File: src/rtl/mux_pkg.sv
// Shared constants for the 4-channel mux/demux family.
package mux_pkg;
    localparam int NUM_CH = 4;
    localparam int SEL_W  = 2;

    typedef logic [NUM_CH-1:0] ch_vec_t;
    typedef logic [SEL_W-1:0]  sel_t;
endpackage

File: src/rtl/rr_pick.sv
// Rotating-priority search: first set req bit at ptr, ptr+1, ptr+2, ptr+3 (mod NUM_CH).
module rr_pick
    import mux_pkg::*;
(
    input  logic [NUM_CH-1:0] req,
    input  logic [SEL_W-1:0]  ptr,
    output logic [NUM_CH-1:0] gnt,
    output logic [SEL_W-1:0]  gnt_idx,
    output logic              any
);
    // Walk the channels starting at ptr; the first hit wins and later hits are ignored.
    always_comb begin
        logic [SEL_W-1:0] idx;
        gnt     = '0;
        gnt_idx = '0;
        any     = 1'b0;
        for (int k = 0; k < NUM_CH; k++) begin
            idx = ptr + SEL_W'(k);
            if (!any && req[idx]) begin
                any     = 1'b1;
                gnt_idx = idx;
                gnt[idx] = 1'b1;
            end
        end
    end
endmodule

File: src/rtl/rr_mux4.sv
// Four-channel round-robin mux with a one-deep registered output.
module rr_mux4
    import mux_pkg::*;
#(
    parameter int DATA_W = 8
) (
    input  logic                     clk,
    input  logic                     rst,
    input  logic [NUM_CH-1:0]        in_valid,
    input  logic [NUM_CH*DATA_W-1:0] in_data,
    output logic [NUM_CH-1:0]        in_ready,
    output logic                     out_valid,
    output logic [DATA_W-1:0]        out_data,
    output logic [SEL_W-1:0]         out_sel,
    input  logic                     out_ready
);
    logic [SEL_W-1:0]  ptr;
    logic [NUM_CH-1:0] gnt;
    logic [SEL_W-1:0]  gnt_idx;
    logic              any;
    logic              load;
    logic              take;

    rr_pick u_pick (
        .req     (in_valid),
        .ptr     (ptr),
        .gnt     (gnt),
        .gnt_idx (gnt_idx),
        .any     (any)
    );

    // Output register is free, or its word leaves this same cycle.
    assign load = !out_valid || out_ready;
    // A channel word is taken whenever the register can load and someone asks.
    assign take = load && any && !rst;

    // Accept strobe depends only on valids, pointer and output state, never on data.
    always_comb begin
        in_ready = '0;
        if (take) in_ready = gnt;
    end

    // All state: reset wins; otherwise load a granted word or drain to empty.
    always_ff @(posedge clk) begin
        if (rst) begin
            ptr       <= '0;
            out_valid <= 1'b0;
            out_data  <= '0;
            out_sel   <= '0;
        end else if (load) begin
            if (any) begin
                out_valid <= 1'b1;
                out_data  <= in_data[gnt_idx*DATA_W +: DATA_W];
                out_sel   <= gnt_idx;
                ptr       <= gnt_idx + 1'b1;
            end else begin
                out_valid <= 1'b0;
            end
        end
    end
endmodule

File: config.mk
export PLATFORM = ihp-sg13g2
export DESIGN_NAME = rr_mux4
export DESIGN_NICKNAME = d
export VERILOG_FILES = /design/src/rtl/mux_pkg.sv /design/src/rtl/rr_pick.sv /design/src/rtl/rr_mux4.sv
export SDC_FILE = /design/constraint.sdc
export NUM_CORES = 1
export LEC_CHECK = 0
export BUFFER_PORTS_ARGS = -buffer_cell sg13g2_buf_2
export CAP_MARGIN = 20
export CORE_MARGIN = 30
export CORE_UTILIZATION = 56
export DETAILED_ROUTE_END_ITERATION = 6
export GPL_TIMING_DRIVEN = 0
export PLACE_DENSITY = 0.88
export SETUP_SLACK_MARGIN = 0.4
export SYNTH_ARGS = -nofsm -noshare
export SYNTH_HDL_FRONTEND = slang
export SYNTH_SLANG_ARGS = --single-unit
File: constraint.sdc
create_clock -name clk -period 2.43 [get_ports clk]
set_input_delay 0.486 -clock clk [delete_from_list [all_inputs] [get_ports clk]]
set_output_delay 0.486 -clock clk [all_outputs]
set_load 0.005 [all_outputs]
Yosys cells after proc, flatten, opt, wreduce, memory -nomap -nowiden
Cells that the tools add are included.
{"block": "word_totals", "input_bits": 39, "mem_count": 0, "word_cells": 66, "ff_bits": 13, "latch_bits": 0, "output_inout_bits": 15, "mem_bits_rw": 0, "rom_bits": 0}
{"block": "op_classes", "n_lt_le_gt_ge": 8, "addsub": 4, "n_shift": 1, "bitwise": 3, "multipliers": 0, "n_div": 0, "n_mux": 30, "n_reduce_logical": 16, "eq_ne": 0}
{"cell": "32-bit by 6-bit indexed part select with 8-bit output", "count": 1}
{"cell": "4-bit 2-to-1 mux", "count": 5}
{"cell": "1-bit 2-to-1 mux", "count": 13}
{"cell": "2-bit by 3-bit < comparator with 1-bit output, second input constant", "count": 4}
{"cell": "4-bit OR", "count": 3}
{"cell": "1-bit logical AND", "count": 9}
{"cell": "1-bit binary-select mux with 2-bit select", "count": 4}
{"cell": "1-bit demux with 2-bit select", "count": 4}
{"cell": "2-bit by 1-bit greater-or-equal comparator with 1-bit output, second input constant", "count": 4}
{"cell": "2-bit 2-to-1 mux", "count": 4}
{"cell": "1-bit logical NOT", "count": 5}
{"cell": "2-bit by 1-bit adder with 2-bit output, second input constant", "count": 2}
{"cell": "2-bit adder, second input constant", "count": 2}
{"cell": "2-bit AND reduction", "count": 1}
{"cell": "1-bit logical OR", "count": 1}

Longest topological paths before layout
Gate-level depths: netlist of run 1.
{"block": "depth", "depth_word": 15, "ltp_mapped": 8, "mapped_depth_nobuf": 5}

By module
A second synthesis of run 1 with hierarchy kept.
{"block": "hier_totals", "hier_cells": 106, "area_unflattened_um2": 1812.6}
{"module": "rr_mux4", "area_per_inst_um2": 1509.6, "n_inst": 1, "seq_area_each_um2": 636.9, "cells_per_inst": 75}
{"module": "rr_pick", "area_per_inst_um2": 303.0, "n_inst": 1, "seq_area_each_um2": 0.0, "cells_per_inst": 31}

Least setup slack after synthesis of run 1
No wires, ideal clock.
{"block": "synth_timing", "kind": "input port to output port", "start": "in in_valid[3]", "end": "out in_ready[1]", "arrival_time_ns": 1.064, "setup_slack_ns": 0.880, "required_ns": 1.944, "stages": 5, "n_path_buf": 2, "cell_sequence": "buf_8 nor4_2 or3_1 buf_8 nor3_1"}
{"block": "synth_between", "elab_chain_cells": 15, "elab_cells_between_ends": 28, "classes_between": "17 x mux; 3 x bitwise; 8 x reduce/logical"}
{"item": "from (decl)", "line": "rr_mux4.sv:9", "source": "input logic [NUM_CH-1:0] in_valid,"}
{"item": "1-bit binary-select mux with 2-bit select", "line": "rr_pick.sv:19", "source": "if (!any && req[idx]) begin"}
{"item": "1-bit 2-to-1 mux (not written as such)", "line": "rr_pick.sv:19"}
{"item": "1-bit 2-to-1 mux", "line": "rr_pick.sv:19"}
{"item": "1-bit logical NOT", "line": "rr_pick.sv:19"}
{"item": "1-bit logical AND", "line": "rr_pick.sv:19"}
{"item": "1-bit 2-to-1 mux", "line": "rr_pick.sv:19"}
{"item": "1-bit logical NOT", "line": "rr_pick.sv:19"}
{"item": "1-bit logical AND", "line": "rr_pick.sv:19"}
{"item": "1-bit 2-to-1 mux", "line": "rr_pick.sv:19"}
{"item": "1-bit logical NOT", "line": "rr_pick.sv:19"}
{"item": "1-bit logical AND", "line": "rr_pick.sv:19"}
{"item": "1-bit 2-to-1 mux", "line": "rr_pick.sv:19"}
{"item": "1-bit logical AND (2 in series)", "line": "rr_mux4.sv:35", "source": "assign take = load && any && !rst;"}
{"item": "4-bit 2-to-1 mux (*)", "line": "rr_mux4.sv:40", "source": "if (take) in_ready = gnt;"}
{"item": "to (decl)", "line": "rr_mux4.sv:11", "source": "output logic [NUM_CH-1:0] in_ready,"}
Mark *: on every way between the ends. The rest lies on a longest branch, timed or not. The select of a mux whose other input is x is not followed.

Final worst setup path of run 1
{"block": "layout_timing", "start": "in in_valid[0]", "end": "out in_ready[1]"}
Same word-level chain as after synthesis.

==> results.toml, run 1 <==
[drt]
routedWlPerCell_um = 28.1
drt-pass1-iter-count = 5
drt_iter0_drc = 225
antenna_left = 0
drc = 0
num_vias = 1466
routed_wl_um = 6850
viasPerCell = 6.01

[clock_tree]
cts.clk_slew.worst_paths_ns = 0.07
cts_buffers = 3
cts_buffer_depth = 2
clock_latency_ns = 0.17
htreeDepth = 1
cts-root-buf = "buf_2"
cts.sinks = 13
cts_tree = "built"
ctsHoldBuffers = 0

[outcome]
status = "complete, no violations"

[floorplan]
fp-row-count = 16
start_util_pct = 60.0
ioPinCount = 54
die-area_um2 = 15500
die_x_um = 124
core_um2 = 3860
die-height_um = 124
n_tap_cell = 0

[critical_path]
timing.critical_path.buf_inv = 5
crit_start = "in_valid[0]"
start_kind = "input pin"
critical_path.top_delay_family = "buffers and inverters"
worstPathMaxFanout = 8
required_ns = 1.94
crit_path_top_delay_cell = "or3_1"
setup.worst_path.end_class = "output port"
cp_cell_sequence = "buf_16, buf_1, nor4_2, or3_1, buf_8, buf_1, nor3_1, buf_2"
reg2reg_from = "ptr[1]$_SDFFE_PP0P_"
critical-path-max-stage-delay_ns = 0.19
cpMostUsedCell = "buf_1"
arrival_ns = 1.47
crit_type = "input pin to output port"

[cells_and_area]
layout_commonest_cell = "buf_2"
fillCellCount = 186
multi_input_area_um2 = 1230
nets = 284
diodes = 0
regArea_um2 = 637
drive_gt1_share_pct = 32.4
area_growth_pct = 29.3
utilization_pct = 77.6
layout.cells.most_common_list = "55 x buf_2, 24 x o21ai_1, 20 x a21oi_1"
fin_area_um2 = 3000

[synthesis]
ys_warn_count = 1
ys_types = 27
synth_seq_cells = 13
syn_area_um2 = 2320
avgSynthCellArea_um2 = 14.1
ys_seq_area_share_pct = 27.5
yosys_most_used_dff = "dfrbpq_1"
syn_inst = 164

[run]
maxCapViolCount = 0

[placement]
dpl.hpwl_um = 5900
placed_cell_area_um2 = 2950
io_buffers = 50
gp_congestion = 0.558

[worst_hold_path]
worstHoldStart = "out_valid$_SDFFE_PP0P_"
hp-class = "register to register"

[timing]
finalClockSkew_ns = 0.000227
worst_slew_pin_slew_ns = 0.404
finalSetupTns_ns = 0
drv_fanout = 0
rsz0062_at_grt = "false"
period_needed_ns = 1.96
drv_slew = 0
fin_crit_sh_pct = 80.6
slew_headroom_pct = 83.9
max_freq_mhz = 510
hold_viol_final = 0
whs_ns = 0.319
setup_viol = 0

[pwr]
ir_drop_mv = 1.57
power.leakage_nw = 76.1
total_power_w = 0.000600
cellPowerDensity_nw_per_um2 = 200

[global_route]
grt_overflow_total = 0
antenna_found_initial = 0
grt_pass1_wl_um = 10000
track_usage_pct = 5.75
grt_pass1_vias = 1427
grt_max_degree = 9
## worst reg2reg max path, stage by stage (launching register included)
cell and delay, ns:
dfrbpq_1 0.28, buf_8 0.11, buf_1 0.15, nor2b_1 0.06
a221oi_1 0.11, buf_4 0.17, buf_8 0.08, buf_1 0.16
nand3_1 0.13, a221oi_1 0.15, nand3b_1 0.11
## flip-flops by register name, indices dropped and copies added (netlist names)
register,cells
out_data,8
ptr,2
out_sel,2
out_valid,1
## cell type report
type                            count  share of cell area (%)
Multi-Input combinational cell    121                    41.1
Sequential cell                    13                    21.3
Timing Repair Buffer               64                    18.7
Buffer                             14                    11.4
Inverter                           15                    3.27
Tie cell                           13                    3.15
Clock buffer                        3                   0.909
Clock inverter                      1                   0.182
## cell usage after synthesis (3+ instances only)
cell      instances  area share (%)
nand2_1          11             3.4
buf_8            12              12
nor2_2            3             1.4
nor2_1            5             1.6
dfrbpq_1         13              27
a221oi_1         10             6.3
o21ai_1          24             9.4
a21oi_1          20             7.8
nand3_1          10             3.9
nand2b_1          5             2.0
nor2b_1           6             2.3
inv_1            12             2.8
nand3b_1          8             4.4
and3_1            8             4.4
## report_power, final
| group | internal (W) | total, W | switching, W |
|---|---|---|---|
| clock | 0.0000261 | 0.0000705 | 0.0000444 |
| combinational | 0.000101 | 0.000201 | 0.000101 |
| sequential | 0.000318 | 0.000328 | 0.00000994 |
| total | 0.000445 | 0.000600 | 0.000155 |
## worst paths after layout
path,to,slack (ns),depth (start not counted)
worst max register to register,out_data[0]$_SDFFE_PP0P_,0.79,10
worst min-delay path,out_valid$_SDFFE_PP0P_,0.32,2
worst min register to register,out_valid$_SDFFE_PP0P_,0.32,2
worst max-delay path,in_ready[1],0.47,8
## per-stage QoR
| step | setup slack (ns) | cells |
|---|---|---|
| finish | 0.470 | 244 |
| CTS | 0.454 | 244 |
| detailed placement | 0.333 | 239 |
| global route | 0.421 | 244 |
| floorplan | 0.880 | 176 |
| global placement | 0.698 | 226 |
## kinds of logic (layout without fill, tap and decap cells)
kind of cell,Yosys count,after routing,share of synthesized area (%)
other cells,1,13,0.313
buf+inv,29,97,19.0
compound gates,55,55,24.0
flops,13,13,27.5
simple gates,66,66,29.2
## routing by layer
layer / share of wire [%] / wire length (µm) / up-vias / track usage (%)
Metal4: 5.9 / 404 / 0 / 0.0587
Metal2: 49 / 3330 / 644 / 14.2
Metal1: - / - / 740 / -
Metal3: 46 / 3120 / 82 / 9.27
Metal5: 0 / 0 / - / 0
## timing repair
item	4_1_cts	5_1_grt
pin swaps	1	0
setup buffers	1	0
resized for setup	0	2
setup endpoints to repair	2	1
(Power assumes the default switching activity.)
==> run 2, diff against run 1 <==
--- a/config.mk
+++ b/config.mk
@@ -8,10 +8,10 @@
 export BUFFER_PORTS_ARGS = -buffer_cell sg13g2_buf_2
 export CAP_MARGIN = 20
 export CORE_MARGIN = 30
-export CORE_UTILIZATION = 56
+export CORE_UTILIZATION = 52
 export DETAILED_ROUTE_END_ITERATION = 6
 export GPL_TIMING_DRIVEN = 0
-export PLACE_DENSITY = 0.88
+export PLACE_DENSITY = 0.82
 export SETUP_SLACK_MARGIN = 0.4
 export SYNTH_ARGS = -nofsm -noshare
 export SYNTH_HDL_FRONTEND = slang
==> constraint.sdc (replaced) <==
create_clock -name clk -period 2 [get_ports clk]
set_input_delay 0.4 -clock clk [delete_from_list [all_inputs] [get_ports clk]]
set_output_delay 0.4 -clock clk [all_outputs]
set_load 0.005 [all_outputs]
==> run 2 against run 1 <==
Effect of this change:
- via count is 0.20% lower
- setup slack worse by 0.021 ns
- hold slack better by 0.011 ns
- count of clock-buffer cells in the layout stayed put
- total power is 23% higher
- combinational power is 26% higher
- largest power group unchanged
==> results.toml, run 2 (synthesized netlist as in run 1, its figures left out) <==
[cells_and_area]
stdcell_count = 247
largestRegisters = "out_data (8), out_sel (2), ptr (2)"
largest_reg_flops = 8
layout.cells.most_common_list = "56 x buf_2, 24 x o21ai_1, 20 x a21oi_1"
top_register = "out_data"
area_growth_pct = 33.1
nets = 287
diodes = 0
drive_gt1_share_pct = 36.0
fillCellCount = 208
layout_commonest_cell = "buf_2"

[floorplan]
start_util_pct = 54.4
n_tap_cell = 0
fp-row-count = 17
die-height_um = 127
ioPinCount = 54
core_um2 = 4260
die_x_um = 127
die-area_um2 = 16100

[critical_path]
crit_path_top_delay_cell = "or3_1"
critical_path.top_delay_family = "buffers and inverters"
crit_type = "input pin to output port"
worstRegToRegCells = 10
timing.critical_path.buf_inv = 5
reg2reg_from = "ptr[1]$_SDFFE_PP0P_"
required_ns = 1.60
critPathCapture = "in_ready[3]"
r2r_end = "out_data[4]$_SDFFE_PP0P_"
r2r_slack_ns = 0.50
setup.worst_path.end_class = "output port"
critical-path-max-stage-delay_ns = 0.16
path_depth = 8
crit_start = "in_valid[3]"
cp_cell_sequence = "buf_8, buf_4, nor4_2, or3_1, buf_8, buf_8, nor3_2, buf_2"
start_kind = "input pin"
cpMostUsedCell = "buf_8"
worstPathMaxFanout = 8
arrival_ns = 1.15

[clock_tree]
cts_buffer_depth = 2
cts_buffers = 3
cts_tree = "built"
cts-root-buf = "buf_2"
ctsHoldBuffers = 0
htreeDepth = 1
cts.sinks = 13
cts.clk_slew.worst_paths_ns = 0.08
clock_latency_ns = 0.18

[global_route]
grt_pass1_wl_um = 9600
grt_overflow_total = 0
grt_busiest_layer = "Metal2"
grtUsagemetal4_pct = 0.0578
grt_use_metal2_pct = 14.2
grt_max_degree = 9
antenna_found_initial = 0
track_usage_pct = 5.43
grt_pass1_vias = 1407
grt_util_metal3_pct = 8.16

[timing]
worst_slew_pin_slew_ns = 0.405
setup_viol = 0
fin_crit_sh_pct = 77.5
slew_headroom_pct = 83.8
drv_slew = 0
rsz0062_at_grt = "true"
max_freq_mhz = 645
finalSetupTns_ns = 0
drv_fanout = 0
finalClockSkew_ns = 0.00177
period_needed_ns = 1.55
hold_viol_final = 0

[pwr]
ir_drop_mv = 1.90
cellPowerDensity_nw_per_um2 = 240
power.leakage_nw = 97.3

[run]
maxCapViolCount = 0

[placement]
placed_cells = 239
io_buffers = 50
gp_congestion = 0.527
dpl.hpwl_um = 5640

[drt]
viasPerCell = 5.92
num_vias = 1463
drt_iter0_drc = 110
drc = 0
routedWlPerCell_um = 27.2
antenna_left = 0
routed_wl_um = 6720
drt-pass1-iter-count = 4

[worst_hold_path]
hp-class = "register to register"

[outcome]
status = "complete, no violations"
==> run 2: cell count changes in the layout (fill, tap and decap cells not counted), sizes merged <==
cell	delta
buf	+3
==> run 2: worst min path at each step <==
stage	start	endpoint	slack, ns	depth (start not counted)
2_1_floorplan	out_valid$_SDFFE_PP0P_	out_valid$_SDFFE_PP0P_	0.29	2
3_3_place_gp	out_valid$_SDFFE_PP0P_	out_valid$_SDFFE_PP0P_	0.29	2
3_5_place_dp	out_sel[1]$_SDFFE_PP0P_	out_sel[1]$_SDFFE_PP0P_	0.31	2
4_1_cts	out_sel[1]$_SDFFE_PP0P_	out_sel[1]$_SDFFE_PP0P_	0.33	2
5_1_grt	out_sel[1]$_SDFFE_PP0P_	out_sel[1]$_SDFFE_PP0P_	0.35	2
6_report	out_sel[1]$_SDFFE_PP0P_	out_sel[1]$_SDFFE_PP0P_	0.33	2
==> run 2: through the flow <==
stage / power (W) / worst slack (ns) / hold WS [ns] / cell area (µm²) / utilization (%)
4_1_cts: 0.000739 / 0.404 / 0.330 / 3050 / 71.7
3_5_place_dp: 0.000646 / 0.0805 / 0.306 / 2950 / 69.4
3_3_place_gp: 0.000626 / 0.456 / 0.293 / 2860 / 67.1
2_1_floorplan: 0.000554 / 0.622 / 0.286 / 2400 / -
6_report: 0.000740 / 0.449 / 0.330 / 3080 / 72.5
5_1_grt: 0.000772 / 0.389 / 0.354 / 3080 / 72.5
==> run 2: per-layer routing <==
metal	part of all wire [%]	vias up	wire length, µm
Metal1	-	742	-
Metal2	54	650	3600
Metal3	40	68	2720
Metal4	5.6	3	376
Metal5	0.34	-	23
==> run 2: worst register-to-register path: stages (launching register included) <==
cell	delay, ns
dfrbpq_2	0.25
buf_8	0.09
buf_2	0.11
nor2b_1	0.05
a221oi_1	0.10
buf_4	0.16
buf_8	0.08
buf_1	0.16
nand3_1	0.12
a221oi_1	0.15
nand3b_1	0.11
==> run 2: final cells by class <==
type,instances,area [µm²],share of cell area [%]
inverter,15,98.0,3.18
tie,13,94.3,3.06
clock inverter,1,5.44,0.176
buffer,14,343,11.1
clock buffer,3,27.2,0.882
multi-input combinational,121,1250,40.5
sequential,13,639,20.7
timing repair buffer,67,628,20.4
==> run 2: power breakdown <==
group,internal [W],switching (W)
Clock,0.0000318,0.0000557
Combinational,0.000130,0.000124
Sequential,0.000387,0.0000112
==> run 2: what timing repair did <==
action	CTS	global route
endpoints found under the setup margin	5	8
pin swaps	2	3
resized for setup	12	6
setup buffers	2	2
